## src/rtl/lv_mode_fsm.sv

```systemverilog
// lv_mode_fsm: low-voltage mode controller.
// Sequences power-up (efuse load, ADC handshake with the one-wire controller),
// runs the operating modes (NORMAL/CFG/BIST/TEST), and latches error sources
// into FAILSAFE or FAULT. Outputs are registered from the next state so that
// o_ctrl_vec and o_int_n change in the same cycle as o_cur_st.
// Build option: define LV_MODE_FSM_BIST_EN to implement the BIST mode; without
// it, BIST is unreachable, bist_en is ignored and o_ctrl_vec[4] stays 0.
module lv_mode_fsm #(
  parameter int ERR_NUM      = 13,
  parameter int REQ_ADC_NUM  = 4,
  parameter int RST_HOLD_CYC = 8
) (
  input  logic               i_clk,
  input  logic               i_rst_n,
  input  logic               i_power_on,
  input  logic               i_test_mode,
  input  logic               i_efuse_vld,
  output logic               o_fsm_efuse_load_en,
  input  logic               i_efuse_fsm_load_done,
  output logic               o_fsm_ow_ctrl_req_adc,
  input  logic               i_ow_ctrl_fsm_ack_adc,
  input  logic               i_ow_ctrl_fsm_ack_adc_status,
  input  logic [ERR_NUM-1:0] i_err_vec,
  input  logic [ERR_NUM-1:0] i_err_fatal,
  input  logic [ERR_NUM-1:0] i_err_clr,
  input  logic               i_fsenb_n,
  input  logic [3:0]         i_mode_req,
  output logic [7:0]         o_ctrl_vec,
  output logic               o_int_n,
  output logic [ERR_NUM-1:0] o_err_lock,
  output logic [3:0]         o_cur_st
);

  localparam logic [3:0] ST_POWER_DOWN = 4'd0;
  localparam logic [3:0] ST_WAIT       = 4'd1;
  localparam logic [3:0] ST_TEST       = 4'd2;
  localparam logic [3:0] ST_NORMAL     = 4'd3;
  localparam logic [3:0] ST_FAILSAFE   = 4'd4;
  localparam logic [3:0] ST_FAULT      = 4'd5;
  localparam logic [3:0] ST_CFG        = 4'd6;
  localparam logic [3:0] ST_RST        = 4'd7;
  localparam logic [3:0] ST_BIST       = 4'd8;

  localparam logic [7:0] ADC_TARGET = 8'(REQ_ADC_NUM);
  localparam logic [7:0] RST_LAST   = 8'(RST_HOLD_CYC - 1);

  // Mode request fields: {sft_rst, bist_en, cfg_en, normal_en}.
  logic sft_rst;
  logic bist_en;
  logic cfg_en;
  logic normal_en;

  assign sft_rst   = i_mode_req[3];
  assign cfg_en    = i_mode_req[1];
  assign normal_en = i_mode_req[0];

`ifdef LV_MODE_FSM_BIST_EN
  localparam logic [7:0] CTRL_KEEP = 8'hFF;
  assign bist_en = i_mode_req[2];
`else
  // BIST compiled out: request bit is deliberately ignored, bist output bit forced low.
  localparam logic [7:0] CTRL_KEEP = 8'hEF;
  logic unused_bist_req;
  assign bist_en         = 1'b0;
  assign unused_bist_req = i_mode_req[2];
`endif

  logic [3:0] state;
  logic [3:0] state_nxt;
  logic       done_lock;
  logic       efuse_rdy;
  logic [7:0] adc_cnt;
  logic       adc_done;
  logic       adc_active;
  logic       adc_ack_ok;
  logic [7:0] rst_cnt;
  logic       fatal_hit;
  logic       any_err;
  logic       lock_en;
  logic [ERR_NUM-1:0] lock_set;
  logic [ERR_NUM-1:0] lock_clr;

  assign o_cur_st  = state;
  assign efuse_rdy = i_efuse_vld | done_lock;
  assign adc_done  = (adc_cnt == ADC_TARGET);
  assign fatal_hit = |(o_err_lock & i_err_fatal);
  assign any_err   = (|o_err_lock) | ~i_fsenb_n;

  // Control-vector encoding per state: {fsafe, ow_comm, cfg, bist, spi, ow_wdg, crc_wdg, pwm}.
  function automatic logic [7:0] ctrl_of(input logic [3:0] st);
    case (st)
      ST_WAIT, ST_TEST: ctrl_of = 8'h48;
      ST_NORMAL:        ctrl_of = 8'h4F;
      ST_FAILSAFE:      ctrl_of = 8'hC8;
      ST_FAULT:         ctrl_of = 8'h08;
      ST_CFG:           ctrl_of = 8'h68;
      ST_BIST:          ctrl_of = 8'h58;
      default:          ctrl_of = 8'h00;
    endcase
  endfunction

  // Next-state decision; power loss overrides every other transition.
  always_comb begin
    // NOTE: default assignment first so every path drives state_nxt and no latch is inferred.
    state_nxt = state;
    case (state)
      ST_POWER_DOWN: begin
        if (i_power_on) state_nxt = ST_WAIT;
      end
      ST_WAIT: begin
        if (efuse_rdy) begin
          if (i_test_mode)                state_nxt = ST_TEST;
          else if (adc_done && normal_en) state_nxt = ST_NORMAL;
        end
      end
      ST_TEST: begin
        if (!i_test_mode) state_nxt = ST_WAIT;
      end
      ST_NORMAL, ST_CFG, ST_BIST: begin
        if (fatal_hit)    state_nxt = ST_FAULT;
        else if (any_err) state_nxt = ST_FAILSAFE;
        else if (sft_rst) state_nxt = ST_RST;
        else if (state == ST_NORMAL) begin
          if (cfg_en)       state_nxt = ST_CFG;
          else if (bist_en) state_nxt = ST_BIST;
        end else if (state == ST_CFG) begin
          if (!cfg_en) state_nxt = ST_NORMAL;
        end else begin
          // BIST; in a build without BIST this also recovers a stray encoding.
          if (!bist_en) state_nxt = ST_NORMAL;
        end
      end
      ST_FAILSAFE: begin
        if (fatal_hit)                      state_nxt = ST_FAULT;
        else if (sft_rst)                   state_nxt = ST_RST;
        else if (!(|o_err_lock) && i_fsenb_n) state_nxt = ST_NORMAL;
      end
      ST_FAULT: begin
        if (sft_rst) state_nxt = ST_RST;
      end
      ST_RST: begin
        if (rst_cnt == RST_LAST) state_nxt = ST_WAIT;
      end
      default: state_nxt = ST_POWER_DOWN;
    endcase
    if (!i_power_on) state_nxt = ST_POWER_DOWN;
  end

  // State register and outputs registered from the next state.
  always_ff @(posedge i_clk or negedge i_rst_n) begin
    if (!i_rst_n) begin
      state      <= ST_POWER_DOWN;
      o_ctrl_vec <= 8'h00;
      o_int_n    <= 1'b1;
    end else begin
      // NOTE: non-blocking assignments so every register samples pre-edge values.
      state      <= state_nxt;
      o_ctrl_vec <= ctrl_of(state_nxt) & CTRL_KEEP;
      o_int_n    <= ~((state_nxt == ST_FAILSAFE) | (state_nxt == ST_FAULT) | (|o_err_lock));
    end
  end

  // RST dwell counter: runs only while staying in RST, so sft_rst cannot restart it.
  always_ff @(posedge i_clk or negedge i_rst_n) begin
    if (!i_rst_n) begin
      rst_cnt <= 8'd0;
    end else if ((state == ST_RST) && (state_nxt == ST_RST)) begin
      rst_cnt <= rst_cnt + 8'd1;
    end else begin
      rst_cnt <= 8'd0;
    end
  end

  // Sticky error flags: set wins over write-1-to-clear; no capture in POWER_DOWN/RST.
  assign lock_en  = (state != ST_POWER_DOWN) && (state != ST_RST);
  assign lock_set = lock_en ? i_err_vec : '0;
  assign lock_clr = i_err_clr & ~i_err_vec;

  always_ff @(posedge i_clk or negedge i_rst_n) begin
    if (!i_rst_n) begin
      o_err_lock <= '0;
    end else begin
      o_err_lock <= (o_err_lock & ~lock_clr) | lock_set;
    end
  end

  // Efuse load pulse on the POWER_DOWN->WAIT step when efuse data is not yet valid.
  always_ff @(posedge i_clk or negedge i_rst_n) begin
    if (!i_rst_n) begin
      o_fsm_efuse_load_en <= 1'b0;
    end else begin
      o_fsm_efuse_load_en <= (state == ST_POWER_DOWN) && i_power_on && !i_efuse_vld;
    end
  end

  // Remember load completion; a new load request discards any earlier completion.
  always_ff @(posedge i_clk or negedge i_rst_n) begin
    if (!i_rst_n) begin
      done_lock <= 1'b0;
    end else if (o_fsm_efuse_load_en) begin
      done_lock <= 1'b0;
    end else if (i_efuse_fsm_load_done) begin
      done_lock <= 1'b1;
    end
  end

  // ADC handshake: request only while staying in WAIT with efuse ready and acks
  // still owed. After an ack the request drops for one idle cycle, then re-arms.
  assign adc_active = (state == ST_WAIT) && (state_nxt == ST_WAIT) && efuse_rdy && !adc_done;
  assign adc_ack_ok = o_fsm_ow_ctrl_req_adc && i_ow_ctrl_fsm_ack_adc &&
                      !i_ow_ctrl_fsm_ack_adc_status && (state == ST_WAIT) && !adc_done;

  // Request register; leaving WAIT (including power loss) drops it immediately.
  always_ff @(posedge i_clk or negedge i_rst_n) begin
    if (!i_rst_n) begin
      o_fsm_ow_ctrl_req_adc <= 1'b0;
    end else begin
      o_fsm_ow_ctrl_req_adc <= adc_active && !(o_fsm_ow_ctrl_req_adc && i_ow_ctrl_fsm_ack_adc);
    end
  end

  // Successful-ack counter, saturating at the target; cleared in POWER_DOWN and RST.
  always_ff @(posedge i_clk or negedge i_rst_n) begin
    if (!i_rst_n) begin
      adc_cnt <= 8'd0;
    end else if ((state == ST_POWER_DOWN) || (state == ST_RST)) begin
      adc_cnt <= 8'd0;
    end else if (adc_ack_ok) begin
      adc_cnt <= adc_cnt + 8'd1;
    end
  end

endmodule

```

## config.mk

```make
export PLATFORM = ihp-sg13g2
export DESIGN_NAME = lv_mode_fsm
export DESIGN_NICKNAME = d
export VERILOG_FILES = /design/src/rtl/lv_mode_fsm.sv
export SDC_FILE = /design/constraint.sdc
export NUM_CORES = 1
export LEC_CHECK = 0
export ABC_AREA = 1
export BUFFER_PORTS_ARGS = -buffer_cell sg13g2_buf_2
export CAP_MARGIN = 10
export CELL_PAD_IN_SITES_DETAIL_PLACEMENT = 1
export CELL_PAD_IN_SITES_GLOBAL_PLACEMENT = 1
export CORE_MARGIN = 20
export CORE_UTILIZATION = 35
export DETAILED_ROUTE_END_ITERATION = 10
export PLACE_DENSITY = 0.83
export REMOVE_ABC_BUFFERS = 1
export SLEW_MARGIN = 10
export SYNTH_ARGS = -nofsm -noshare
export SYNTH_HDL_FRONTEND = slang
export SYNTH_SLANG_ARGS = --single-unit
```

## constraint.sdc

```tcl
create_clock -name i_clk -period 0.9 [get_ports i_clk]
set_input_delay 0.18 -clock i_clk [delete_from_list [all_inputs] [get_ports i_clk]]
set_output_delay 0.18 -clock i_clk [all_outputs]
set_load 0.005 [all_outputs]
```

==> results of run 1 <==
-- power by group --
| group | internal, mW | switching (mW) |
|---|---|---|
| registers | 2.76 | 0.122 |
| clock network | 0.391 | 0.467 |
| logic | 0.645 | 0.690 |
| total | 3.79 | 1.28 |
-- worst reg2reg max path, stage by stage (launching register included) --
cell and delay (ns):
sg13g2_dfrbpq_2 0.23, sg13g2_inv_2 0.05, sg13g2_nor3_1 0.21, sg13g2_inv_1 0.12
sg13g2_nor2_1 0.11, sg13g2_nand2_2 0.09, sg13g2_nand2_2 0.06, sg13g2_nand2_2 0.07
sg13g2_buf_1 0.08, sg13g2_nor3_1 0.08
-- final cells by class --
class	count	area [um^2]
Clock inverter	7	38.1
Tie cell	2	14.5
Timing Repair Buffer	200	1760
Multi-Input combinational cell	200	2070
Inverter	58	354
Sequential cell	41	2040
Fill cell	857	5060
Clock buffer	9	131
-- sequential cells by signal, indices dropped and copies added, names as in the netlist --
register	cells
o_ctrl_vec	5
adc_cnt	8
done_lock	1
o_err_lock	13
o_int_n	1
o_fsm_ow_ctrl_req_adc	1
o_fsm_efuse_load_en	1
o_cur_st	3
rst_cnt	8
-- metrics by stage --
stage	instances	setup TNS (ns)
after floorplan	301	-1.25
final	517	-5.28
after global routing	517	-7.76
after detailed placement	469	-5.70
after CTS	509	-3.94
after global placement	469	-3.65
-- kinds of logic after synthesis --
family,count (synthesis),share of synthesized area
DFF,41,0.482
other,1,0.00174
AOI/OAI and AO/OA,46,0.101
and+or+nand+nor,154,0.325
buffers and inverters,63,0.0893
-- metal layers --
layer   up-vias  part of all wire  global-route usage
Metal2     1195              0.61               0.223
Metal3       47              0.37               0.102
Metal1     1400                 -                   -
Metal4        0             0.028             0.00148
Metal5        -                 0                   0
-- path summary, 6_finish.rpt --
check                                    startpoint            end  slack, ns
min in group asynchronous                   i_rst_n     adc_cnt[6]       0.18
max in group asynchronous                   i_rst_n  o_err_lock[9]       0.41
worst max-delay path                    o_cur_st[2]  o_ctrl_vec[5]      -0.33
worst min-delay path                   i_err_vec[3]  o_err_lock[3]       0.11
worst min register to register  o_fsm_efuse_load_en      done_lock       0.27
worst max register to register          o_cur_st[2]  o_ctrl_vec[5]      -0.33
-- cells in the final DEF, fill, tap and decap left out --
master             n
sg13g2_a21oi_1    20
sg13g2_a21oi_2    20
sg13g2_and2_1      1
sg13g2_and3_1      2
sg13g2_buf_1     104
sg13g2_buf_16      1
sg13g2_buf_2      88
sg13g2_buf_4       9
sg13g2_buf_8       7
sg13g2_dfrbpq_1   22
sg13g2_dfrbpq_2   19
sg13g2_inv_1      50
sg13g2_inv_2      12
sg13g2_inv_4       3
sg13g2_nand2_1    33
sg13g2_nand2_2    32
sg13g2_nand2b_1    5
sg13g2_nand2b_2    1
sg13g2_nand3_1    10
sg13g2_nor2_1     17
sg13g2_nor2_2     26
sg13g2_nor2b_1     3
sg13g2_nor2b_2     4
sg13g2_nor3_1      4
sg13g2_nor3_2     15
sg13g2_o21ai_1     6
sg13g2_or2_1       1
sg13g2_tielo       2
-- timing repair --
item | in CTS | in global routing
setup buffers | 27 | 11
setup endpoints to repair | 39 | 41
pin swaps | 18 | 17
resized for setup | 83 | 28
==> results.md, run 1 <==
Timing:
- The setup slack of the critical path after layout is -0.325 ns.
- The max-fanout violation count was 0.
- Setup repair after global routing could not meet its margin everywhere.
- The upper clock frequency limit is 0.816 GHz.
- The number of max-slew violations in the final report is 0.
- For the finished layout, the period the worst path requires is 1.23 ns.
- Of the available clock period, the critical path in the final layout requires 1.36.
- Hold timing on the final database bottoms out at a slack of 0.111 ns.
- The total setup violations reported at the end of the flow is 38.
- The worst slew margin relative to its limit is 0.900.
- At the pin with the least slew margin, the transition time is 0.251 ns.
- The final hold violation count was 0.
- The clock arrives with 0.00616 ns of skew.

CTS:
- TritonCTS built the clock tree.
- The clock drives 41 sinks.
- For the worst-skew pair, the clock arrives at the later sink with an insertion delay of 0.24 ns.
- The clock buffer count from CTS is 9.
- The clock transition at the registers of the reported paths is 0.05 ns.
- The H-tree generated during clock tree synthesis spans 3 levels.
- The cts-stage hold buffer count is 0.
- The root buffer cell is sg13g2_buf_4.
- Counting along the longest clock path gives a buffer depth of 2.

Drt:
- The post-detailed-route wirelength per cell is 24.4 um.
- The total length of routed Metal3 wires is 4610 um.
- Wires add up to 12600 um.
- Detailed routing inserted a total of 2642 vias.
- In the detailed route, the total length drawn on Metal4 is 349 um.
- After detailed routing, the number of remaining DRC violations is 0.
- The remaining number of nets flagged by the antenna check after routing is 0.
- The sum of routed wire segments on Metal2 is 7650 um.
- The ratio of routed vias to standard cells is 5.11.
- The count of TritonRoute iterations in the first routing pass is 4.
- In this run, the number of DRC markers left after iteration 0 of detailed routing was 115.

Placement:
- In this run the tool buffered the top-level ports with 76 buffer cells.
- At the placement stage, the worst setup path has a slack of -0.343 ns.
- The post-DP HPWL is 9260 um.
- At the end of routability-driven placement, the weighted congestion stood at 0.568.
- The instance area at placement is 5540 um^2.

Synthesis:
- In the post-synthesis netlist, the biggest area contributors are sg13g2_dfrbpq_1 48%, sg13g2_nand2_1 8.7%, sg13g2_a21oi_1 8.5%.
- The leading area contributor after synthesis is sg13g2_dfrbpq_1.
- The area of the mapped netlist is 4170 um^2.
- The most common cell in the synthesized netlist is sg13g2_inv_1.
- The portion of synthesized cell area occupied by the leading cell type is 0.482.
- For this run, the number of Yosys warnings is 1.
- The mean cell area of the mapped netlist is 13.7 um^2.
- Synthesis produced a netlist whose cell count is 305.
- Counting distinct cell types in the post-synthesis netlist gives 23.
- By count the netlist is led by 51 x sg13g2_inv_1, 50 x sg13g2_nand2_1, 41 x sg13g2_dfrbpq_1.
- The proportion of synthesized chip area in sequential cells is 0.482.
- In this run, synthesis produced a sequential element count of 41.
- The main flop type after synthesis is sg13g2_dfrbpq_1.

Critical path:
- The cell count along the critical path is 9.
- The number of cells on the worst reg-to-reg path is 9.
- The arrival time at the worst endpoint is 1.33 ns.
- The element type at the critical path end is a register.
- The delay of the slowest critical-path stage is 0.23 ns.
- By startpoint and endpoint, the worst setup path is classified as reg -> reg.
- For this design, the slowest cell found on the critical path is sg13g2_dfrbpq_2.
- For the worst setup path, the data required time is 1.00 ns.
- The biggest fanout along the worst timing path is 5.
- The most numerous cell type found on the critical path is sg13g2_nand2_2.
- Walking the worst path, the cells encountered are inv_2 > nor3_1 > inv_1 > nor2_1 > nand2_2 > nand2_2 > nand2_2 > buf_1 > nor3_1.
- The family of cells with the greatest summed delay on the critical path is simple AND/OR/NAND/NOR gates.
- The worst setup path is launched from a register.
- The worst path buffer plus inverter count is 3.

Outcome:
- The checks that failed: negative setup slack.
- The flow ran to the end, but the final reports show violations.

Cells and area:
- Compared with the post-synthesis result, the final layout area differs by 54.1%.
- The repair_antennas step left the layout with diodes totalling 0.
- After routing the design area is 6420 um^2.
- In the final layout, the share of cells above drive strength 1 is 0.458.
- After the last flow step, the layout net total stands at 564.
- The utilization after layout is 0.559.

Power and ir drop:
- VDD sags by at most 11.7 mV.
- Power comes to 5.07 mW.
- The static leakage power is 294 nW.
- Dividing total power by cell area gives a power density of 790 nW/um^2.

Die:
- The number of well-tap cells placed is 0.
- The die covers 22200 um^2.
- The effective utilization at floorplan is 0.363.
- The die boundary height is 149 um.
- Pin placement for this block handled 80 I/O pins.
- The row count is 28.
- The horizontal die dimension is 149 um.
- After floorplanning, the core was sized to cover 11500 um^2.

GRT:
- The global route total overflow is 0.
- The number of antenna violations at the first check in global routing is 0.
- The largest net degree at the start of global routing is 9.
- The number of global-route vias before repair came to 2800.
- The global-route wire length before repair is 18900 um.
- The overall fraction of global-route tracks in use is 0.0776.

Min path:
- Along the worst hold path, the cell count comes to 3.
- The class of the most critical hold timing path is in -> reg.

Flow run:
- Across the run, the number of max-cap violations was 0.
No activity file was read; power rests on OpenSTA's default activity.
==> run 2: changes to the inputs <==
--- a/config.mk
+++ b/config.mk
@@ -8,12 +8,11 @@
 export ABC_AREA = 1
 export BUFFER_PORTS_ARGS = -buffer_cell sg13g2_buf_2
 export CAP_MARGIN = 10
-export CELL_PAD_IN_SITES_DETAIL_PLACEMENT = 1
-export CELL_PAD_IN_SITES_GLOBAL_PLACEMENT = 1
 export CORE_MARGIN = 20
-export CORE_UTILIZATION = 35
+export CORE_UTILIZATION = 47
+export CTS_CLUSTER_DIAMETER = 60
 export DETAILED_ROUTE_END_ITERATION = 10
-export PLACE_DENSITY = 0.83
+export PLACE_DENSITY = 0.84
 export REMOVE_ABC_BUFFERS = 1
 export SLEW_MARGIN = 10
 export SYNTH_ARGS = -nofsm -noshare
==> results.md, run 2 (synthesized netlist as in run 1, its figures left out) <==
Outcome:
- The flow ran to the end, but the final reports show violations.
- The checks that failed: negative setup slack.

GRT:
- The first global-routing pass estimated 16300 um of wire.
- Entering global routing, the biggest net connects 9 pins.
- The number of antenna violations at the first check in global routing is 0.
- The number of global-route vias before repair came to 2565.
- For this run, the total global-route usage over all layers was measured as 0.0825.
- The global route total overflow is 0.

Timing:
- Static timing analysis puts the maximum clock frequency at 0.798 GHz.
- Setup repair after global routing could not meet its margin everywhere.
- Between clock sinks in the finished design, the worst skew comes to 0.00568 ns.
- For the finished layout, the period the worst path requires is 1.25 ns.
- In the finished design, the share of the clock period the worst path needs comes to 1.39.
- Setup violations remaining at the end of the flow were counted as 30.
- The number of max-slew violations in the final report came to 0.
- The final hold violation count is 0.
- Summed over all failing endpoints, the final setup total negative slack is -5.35 ns.
- For the pin with the worst max-slew slack, the measured transition is 0.240 ns.
- In the post-route analysis, the smallest setup slack over all paths is -0.354 ns.
- The max-fanout violation count was 0.
- The final hold slack is 0.120 ns.
- The worst pin sits at a relative slew slack of 0.904.

Die:
- The number of well-tap cells placed is 0.
- The die covers 18000 um^2.
- In this run the core area contains 24 standard-cell rows.
- During I/O placement, the number of pins put on the boundary was 80.
- For this configuration, the core starts out at a cell density of 0.491.
- The placeable core region is 8490 um^2.
- The die boundary height is 134 um.
- The floorplan step set the die width to 134 um.

Cells and area:
- The number of nets in the layout is 547.
- The register with the most flip-flops in the layout has 13 of them.
- In the layout the commonest cells are 87 x sg13g2_buf_1, 86 x sg13g2_buf_2, 49 x sg13g2_inv_1, 35 x sg13g2_nand2_1, 30 x sg13g2_nand2_2.
- Leaving out fill and tap cells, the most frequent cell in the layout is sg13g2_buf_1.
- The non-filler instance count after layout is 500.
- The post-synthesis to final-layout area growth is 50.4%.
- The proportion of layout cells with a drive suffix above 1 is 0.456.
- Summing all non-filler instances in the final layout gives an area of 6270 um^2.
- The number of inserted diodes is 0.
- Counting flops per register, the top entry is o_err_lock.
- The largest registers in the layout are o_err_lock x13, adc_cnt x8, rst_cnt x8.
- The utilization after layout is 0.738.

CTS:
- The largest buffer count on any clock path is 2.
- The clock sink count is 41.
- TritonCTS built the clock tree.
- The clock transition at the registers of the reported paths is 0.05 ns.
- The tree is rooted in a sg13g2_buf_4.
- The H-tree level count is 3.
- The cts-stage hold buffer count is 0.
- The worst-skew pair later-pin latency is 0.23 ns.
- The clock buffer count from CTS is 9.

Drt:
- The total length of routed Metal3 wires is 4510 um.
- Wire segments on Metal4 add up to 501 um in the final route.
- After detailed routing, the number of vias per cell comes to 5.35.
- The aggregate routed wire length is 11200 um.
- Dividing the detail-routed wire length by the instance count gives 22.4 um.
- The post-route DRC violation count is 0.
- In the final routing, the length of wire on Metal2 measures 6110 um.
- The routed via count is 2674.
- The remaining number of nets flagged by the antenna check after routing is 0.
- In this run, the number of DRC markers left after iteration 0 of detailed routing was 150.
- The count of TritonRoute iterations in the first routing pass is 4.

Critical path:
- The startpoint type of the worst setup path is a register.
- The worst setup path category is reg -> reg.
- The critical path required time is 1.02 ns.
- STA classifies the critical path endpoint as a register.
- For the worst setup path, the data arrival time is 1.37 ns.
- The biggest fanout along the worst timing path is 4.

Flow run:
- The tool flagged a number of max-cap violations equal to 0.

Power and ir drop:
- The sequential share of power is 0.579.
- The combinational cell fraction of total power is 0.253.
- Power spread over the standard cell area amounts to 788 nW/um^2.
- The static leakage power is 186 nW.
- Of the total power, the share spent switching nets is 0.247.
- The switching component of the power is 1.22 mW.
- The maximum VDD drop is 9.21 mV.
- The clock network power share is 0.168.
- The internal power of the cells totals 3.72 mW.
- The overall power is 4.94 mW.

Min path:
- The class of the most critical hold timing path is in -> reg.

Placement:
- Once placement completed, the tool counted placed cells totaling 461.
- After detailed placement, the total cell area comes to 5490 um^2.
- OpenSTA, run right after detailed placement, puts the worst setup slack at -0.276 ns.
- The number of I/O port buffers is 76.
- The placer's final routability congestion estimate is 0.602.
- Once detailed placement completed, the half-perimeter wirelength came to 7800 um.
[run 2: worst paths after layout]
kind	cells past startpoint	slack, ns	to	start
worst max register to register	14	-0.35	o_fsm_ow_ctrl_req_adc	o_err_lock[12]
worst min register to register	1	0.26	done_lock	o_fsm_efuse_load_en
worst min-delay path	3	0.12	o_err_lock[7]	i_err_vec[7]
min in group asynchronous	1	0.20	o_err_lock[1]	i_rst_n
worst max-delay path	14	-0.35	o_fsm_ow_ctrl_req_adc	o_err_lock[12]
max in group asynchronous	2	0.39	o_err_lock[3]	i_rst_n
[run 2: layout make-up]
| class | instances | area (um^2) |
|---|---|---|
| inverters | 58 | 356 |
| clock inverters | 7 | 38.1 |
| repair buffers | 183 | 1640 |
| tie cells | 2 | 14.5 |
| multi-input cells | 200 | 2060 |
| flip-flops and latches | 41 | 2030 |
| fillers | 387 | 2230 |
| clock buffers | 9 | 131 |
[run 2: routing by layer]
layer,track usage,vias up,part of all wire
Metal1,-,1361,-
Metal5,0,-,0.0058
Metal3,0.116,91,0.40
Metal4,0.000533,6,0.045
Metal2,0.228,1216,0.55
[run 2: worst max-delay path: stages (launching register included)]
cell and delay, ns:
sg13g2_dfrbpq_2 0.20, sg13g2_inv_2 0.04, sg13g2_nand3_1 0.12, sg13g2_nor2_2 0.09
sg13g2_nand2_2 0.07, sg13g2_nor2b_2 0.09, sg13g2_buf_1 0.10, sg13g2_nand2_1 0.06
sg13g2_nand2_1 0.05, sg13g2_nor2_1 0.04, sg13g2_nand2_2 0.05, sg13g2_nand2_2 0.07
sg13g2_buf_1 0.09, sg13g2_inv_2 0.04, sg13g2_nor3_2 0.03
[run 2: what timing repair did]
action,4_1_cts,5_1_grt
pin swaps,22,24
resized for setup,63,38
setup endpoints to repair,39,40
setup buffers,15,10
[run 2: power groups by stage]
stage / Clock, mW / Sequential, mW / Combinational, mW
after detailed placement: 0 / 2.87 / 1.01
after global routing: 0.920 / 2.87 / 1.36
after floorplan: 0 / 2.88 / 0.433
after CTS: 0.845 / 2.86 / 1.13
final: 0.830 / 2.86 / 1.25
after global placement: 0 / 2.86 / 0.971
==> run 3: changes to the inputs <==
--- a/config.mk
+++ b/config.mk
@@ -5,14 +5,13 @@
 export SDC_FILE = /design/constraint.sdc
 export NUM_CORES = 1
 export LEC_CHECK = 0
-export ABC_AREA = 1
 export BUFFER_PORTS_ARGS = -buffer_cell sg13g2_buf_2
 export CAP_MARGIN = 10
 export CORE_MARGIN = 20
-export CORE_UTILIZATION = 47
+export CORE_UTILIZATION = 51
 export CTS_CLUSTER_DIAMETER = 60
 export DETAILED_ROUTE_END_ITERATION = 10
-export PLACE_DENSITY = 0.84
+export PLACE_DENSITY = 0.88
 export REMOVE_ABC_BUFFERS = 1
 export SLEW_MARGIN = 10
 export SYNTH_ARGS = -nofsm -noshare
==> constraint.sdc (replaced) <==
create_clock -name i_clk -period 1.4 [get_ports i_clk]
set_input_delay 0.28 -clock i_clk [delete_from_list [all_inputs] [get_ports i_clk]]
set_output_delay 0.28 -clock i_clk [all_outputs]
set_load 0.005 [all_outputs]
==> results.md, run 3 <==
Outcome:
- The flow ran to the end, and the final reports show no timing, DRC or antenna violations.

Timing:
- The upper clock frequency limit is 0.763 GHz.
- The final hold violation count came to 0.
- The final worst clock skew is 0.00597 ns.
- In the final timing run, aggregate negative setup slack is 0 ns.
- The max-fanout violation count is 0.
- Hold timing on the final database bottoms out at a slack of 0.183 ns.
- Headroom to the max-slew limit came out at 0.848.
- Setup repair after global routing left no endpoint under its margin.
- The worst-margin pin slew is 0.380 ns.
- The number of max-slew violations in the final report is 0.
- The worst path in the final design needs a cycle of 1.31 ns, including I/O delays and setup.
- The total setup violations reported at the end of the flow is 0.
- The post-route fraction of the period consumed by the critical path is 0.937.

Critical path:
- The biggest fanout along the worst timing path is 5.
- Counting stages on the worst path, the most repeated cell is sg13g2_and4_1.
- On the worst path, the slowest cell contributes a delay of 0.24 ns.
- The element type at the critical path end is a register.
- The startpoint type of the worst setup path is a register.
- The startpoint identified for the worst register-to-register timing path is o_err_lock[0].
- The minimum setup slack among reg-to-reg paths is 0.09 ns.
- On the critical path the largest part of the delay comes from simple AND/OR/NAND/NOR gates.
- In this run the critical register-to-register path is captured at o_ctrl_vec[5].
- The arrival time at the worst endpoint is 1.42 ns.
- Counting cells, the worst reg-to-reg path comes to 6.
- At the worst endpoint, the required time is 1.51 ns.
- On the critical path, the stage with the largest delay is an instance of sg13g2_and4_1.
- Traced cell by cell, the critical path runs through nor4_1 > and4_1 > a21oi_2 > nand3b_1 > nand2_2 > and4_1.
- The worst path buffer plus inverter count is 0.
- The critical path is of the reg -> reg type.

Synthesis:
- A synthesized cell averages 16.6 um^2.
- The portion of synthesized cell area occupied by the leading cell type is 0.532.
- The leading area contributor after synthesis is sg13g2_dfrbpq_1.
- The number of synthesized register bits is 41.
- In the post-synthesis netlist, the biggest area contributors are sg13g2_dfrbpq_1 53%, sg13g2_a21oi_1 7.2%, sg13g2_nor2_1 4.6%.
- The proportion of synthesized chip area in sequential cells is 0.532.
- In the synthesized netlist the dominant register cell turns out to be sg13g2_dfrbpq_1.
- sg13g2_dfrbpq_1 is the most common cell in the netlist.
- Synthesis produced a netlist whose cell count is 227.
- The synthesized netlist contains 32 unique library cells.
- The area of the mapped netlist is 3780 um^2.
- The number of synthesis warnings is 1.
- After synthesis, the most frequently instantiated cells are 41 x sg13g2_dfrbpq_1, 30 x sg13g2_a21oi_1, 24 x sg13g2_inv_1, 24 x sg13g2_nor2_1.

Min path:
- The worst hold path passes through 2 cells.
- The hold-critical path endpoint is o_err_lock[8].
- In this run the worst hold path is classified as in -> reg.
- The startpoint of the lowest-slack hold path is i_err_clr[8].

CTS:
- For the worst-skew pair, the clock arrives at the later sink with an insertion delay of 0.23 ns.
- The H-tree level count is 3.
- The cts-stage hold buffer count is 0.
- After clock tree synthesis, the clock-pin slew on the worst setup and hold paths is 0.05 ns.
- Counting the buffers created by CTS gives 9.
- The largest buffer count on any clock path is 2.
- The TritonCTS clock tree is built.
- The clock sink count is 41.
- The root buffer cell is sg13g2_buf_4.

Drt:
- Dividing the detail-routed wire length by the instance count gives 24.6 um.
- The aggregate routed wire length is 7980 um.
- The count of TritonRoute iterations in the first routing pass is 4.
- Once detail routing completed, the nets flagged for antenna violations numbered 0.
- In the routed layout, each cell is associated on average with a via count of 5.76.
- The post-route DRC violation count is 0.
- The first routing iteration left 44 violations.
- Detailed routing inserted a total of 1867 vias.

Cells and area:
- From synthesis to final layout, the design area changed by 23.1%.
- The register area is 2010 um^2.
- After routing the design area is 4650 um^2.
- The top cell types in the final layout, fill and taps aside, are 76 x sg13g2_buf_2, 40 x sg13g2_dfrbpq_1, 31 x sg13g2_inv_1, 30 x sg13g2_a21oi_1, 24 x sg13g2_nor2_1.
- Fill cells in the final layout number 341.
- The number of inserted diodes is 0.
- In the final layout, the share of cells above drive strength 1 is 0.290.
- Leaving out fill and tap cells, the most frequent cell in the layout is sg13g2_buf_2.
- More flip-flops sit in one register than any other, and that register is o_err_lock.
- The register with the most flip-flops in the layout has 13 of them.
- The area occupied by multi-input gates is 1530 um^2.
- The number of nets in the layout is 371.
- The largest registers in the layout are o_err_lock x13, adc_cnt x8, rst_cnt x8.

GRT:
- The largest net degree at the start of global routing is 9.
- The number of global-route vias before repair is 1950.
- The overall fraction of global-route tracks in use is 0.0704.
- The number of antenna violations at the first check in global routing came to 0.
- The first global-routing pass estimated 12500 um of wire.
- The global route total overflow is 0.

Die:
- 80 I/O pins were placed.
- The die boundary height is 126 um.
- The row count is 22.
- The die footprint is 15900 um^2.
- The horizontal die dimension is 126 um.
- The number of well-tap cells placed is 0.
- The core region is 7110 um^2.
- The initial utilization of the core area, before any placement, comes to 0.532.

Power and ir drop:
- The overall power is 2.59 mW.
- The analysis attributes to cell leakage a power of 182 nW.
- Across the VDD grid, the largest voltage drop is 9.31 mV.
- For this design the ratio of total power to cell area is 558 nW/um^2.

Placement:
- The instance area at placement is 4470 um^2.
- The HPWL after detailed placement is 6460 um.
- The placer's final routability congestion estimate is 0.615.
- Input and output buffers added on the ports amount to 76.

Flow run:
- The max-capacitance violation count is 0.
-- run 3: cells by family (layout without fill, tap and decap cells) --
kind of cell,after synthesis,after routing,synth area share
AND/OR/NAND/NOR,86,86,0.220
buffers and inverters,34,130,0.0600
AO/OA/AOI/OAI,49,49,0.125
other,1,2,0.00192
flip-flops,41,41,0.532
XOR/XNOR,16,16,0.0615
-- run 3: repair_timing --
action / in CTS / in global routing
setup buffers: 0 / 1
resized for setup: 0 / 1
endpoints found under the setup margin: 0 / 2
-- run 3: worst reg2reg max path: stages (launching register included) --
cell and delay (ns):
sg13g2_dfrbpq_1 0.21, sg13g2_nor4_1 0.18, sg13g2_and4_1 0.24, sg13g2_a21oi_2 0.09
sg13g2_nand3b_1 0.20, sg13g2_nand2_2 0.12, sg13g2_and4_1 0.16
-- run 3: how the worst max path moves through the flow --
stage / start / endpoint / slack, ns / cells past startpoint
5_1_grt: o_err_lock[3] / o_ctrl_vec[2] / 0.02 / 6
3_3_place_gp: i_err_fatal[8] / o_ctrl_vec[2] / 0.11 / 6
6_report: o_err_lock[0] / o_ctrl_vec[5] / 0.09 / 6
3_5_place_dp: i_err_fatal[8] / o_ctrl_vec[5] / 0.08 / 6
2_1_floorplan: o_cur_st[0] / adc_cnt[7] / 0.19 / 6
4_1_cts: o_cur_st[0] / adc_cnt[7] / 0.09 / 6
-- run 3: area by class of cell --
cell class / count / area share
inverters: 24 / 0.0281
clock buffers: 9 / 0.0281
tie cells: 2 / 0.00312
multi-input cells: 151 / 0.330
flip-flops and latches: 41 / 0.432
repair buffers: 90 / 0.170
clock inverters: 7 / 0.00819
-- run 3: layer usage --
layer / share of wire / wire [um] / track usage / up-vias
Metal1: - / - / - / 983
Metal2: 0.53 / 4190 / 0.171 / 852
Metal3: 0.46 / 3670 / 0.116 / 32
Metal4: 0.014 / 112 / 0.000599 / 0
Metal5: 0 / 0 / 0 / -
-- run 3: metrics by stage --
| stage | worst slack [ns] | utilization | cells |
|---|---|---|---|
| finish | 0.0889 | 0.654 | 324 |
| global route | 0.0159 | 0.654 | 324 |
| CTS | 0.0907 | 0.653 | 323 |
| detailed placement | 0.0826 | 0.629 | 307 |
| global placement | 0.115 | 0.629 | 307 |
| floorplan | 0.194 | - | 218 |
-- run 3: power breakdown --
part,total [mW],internal [mW],switching [mW]
sequential,1.75,1.68,0.0618
combinational,0.323,0.155,0.168
clock,0.524,0.251,0.273
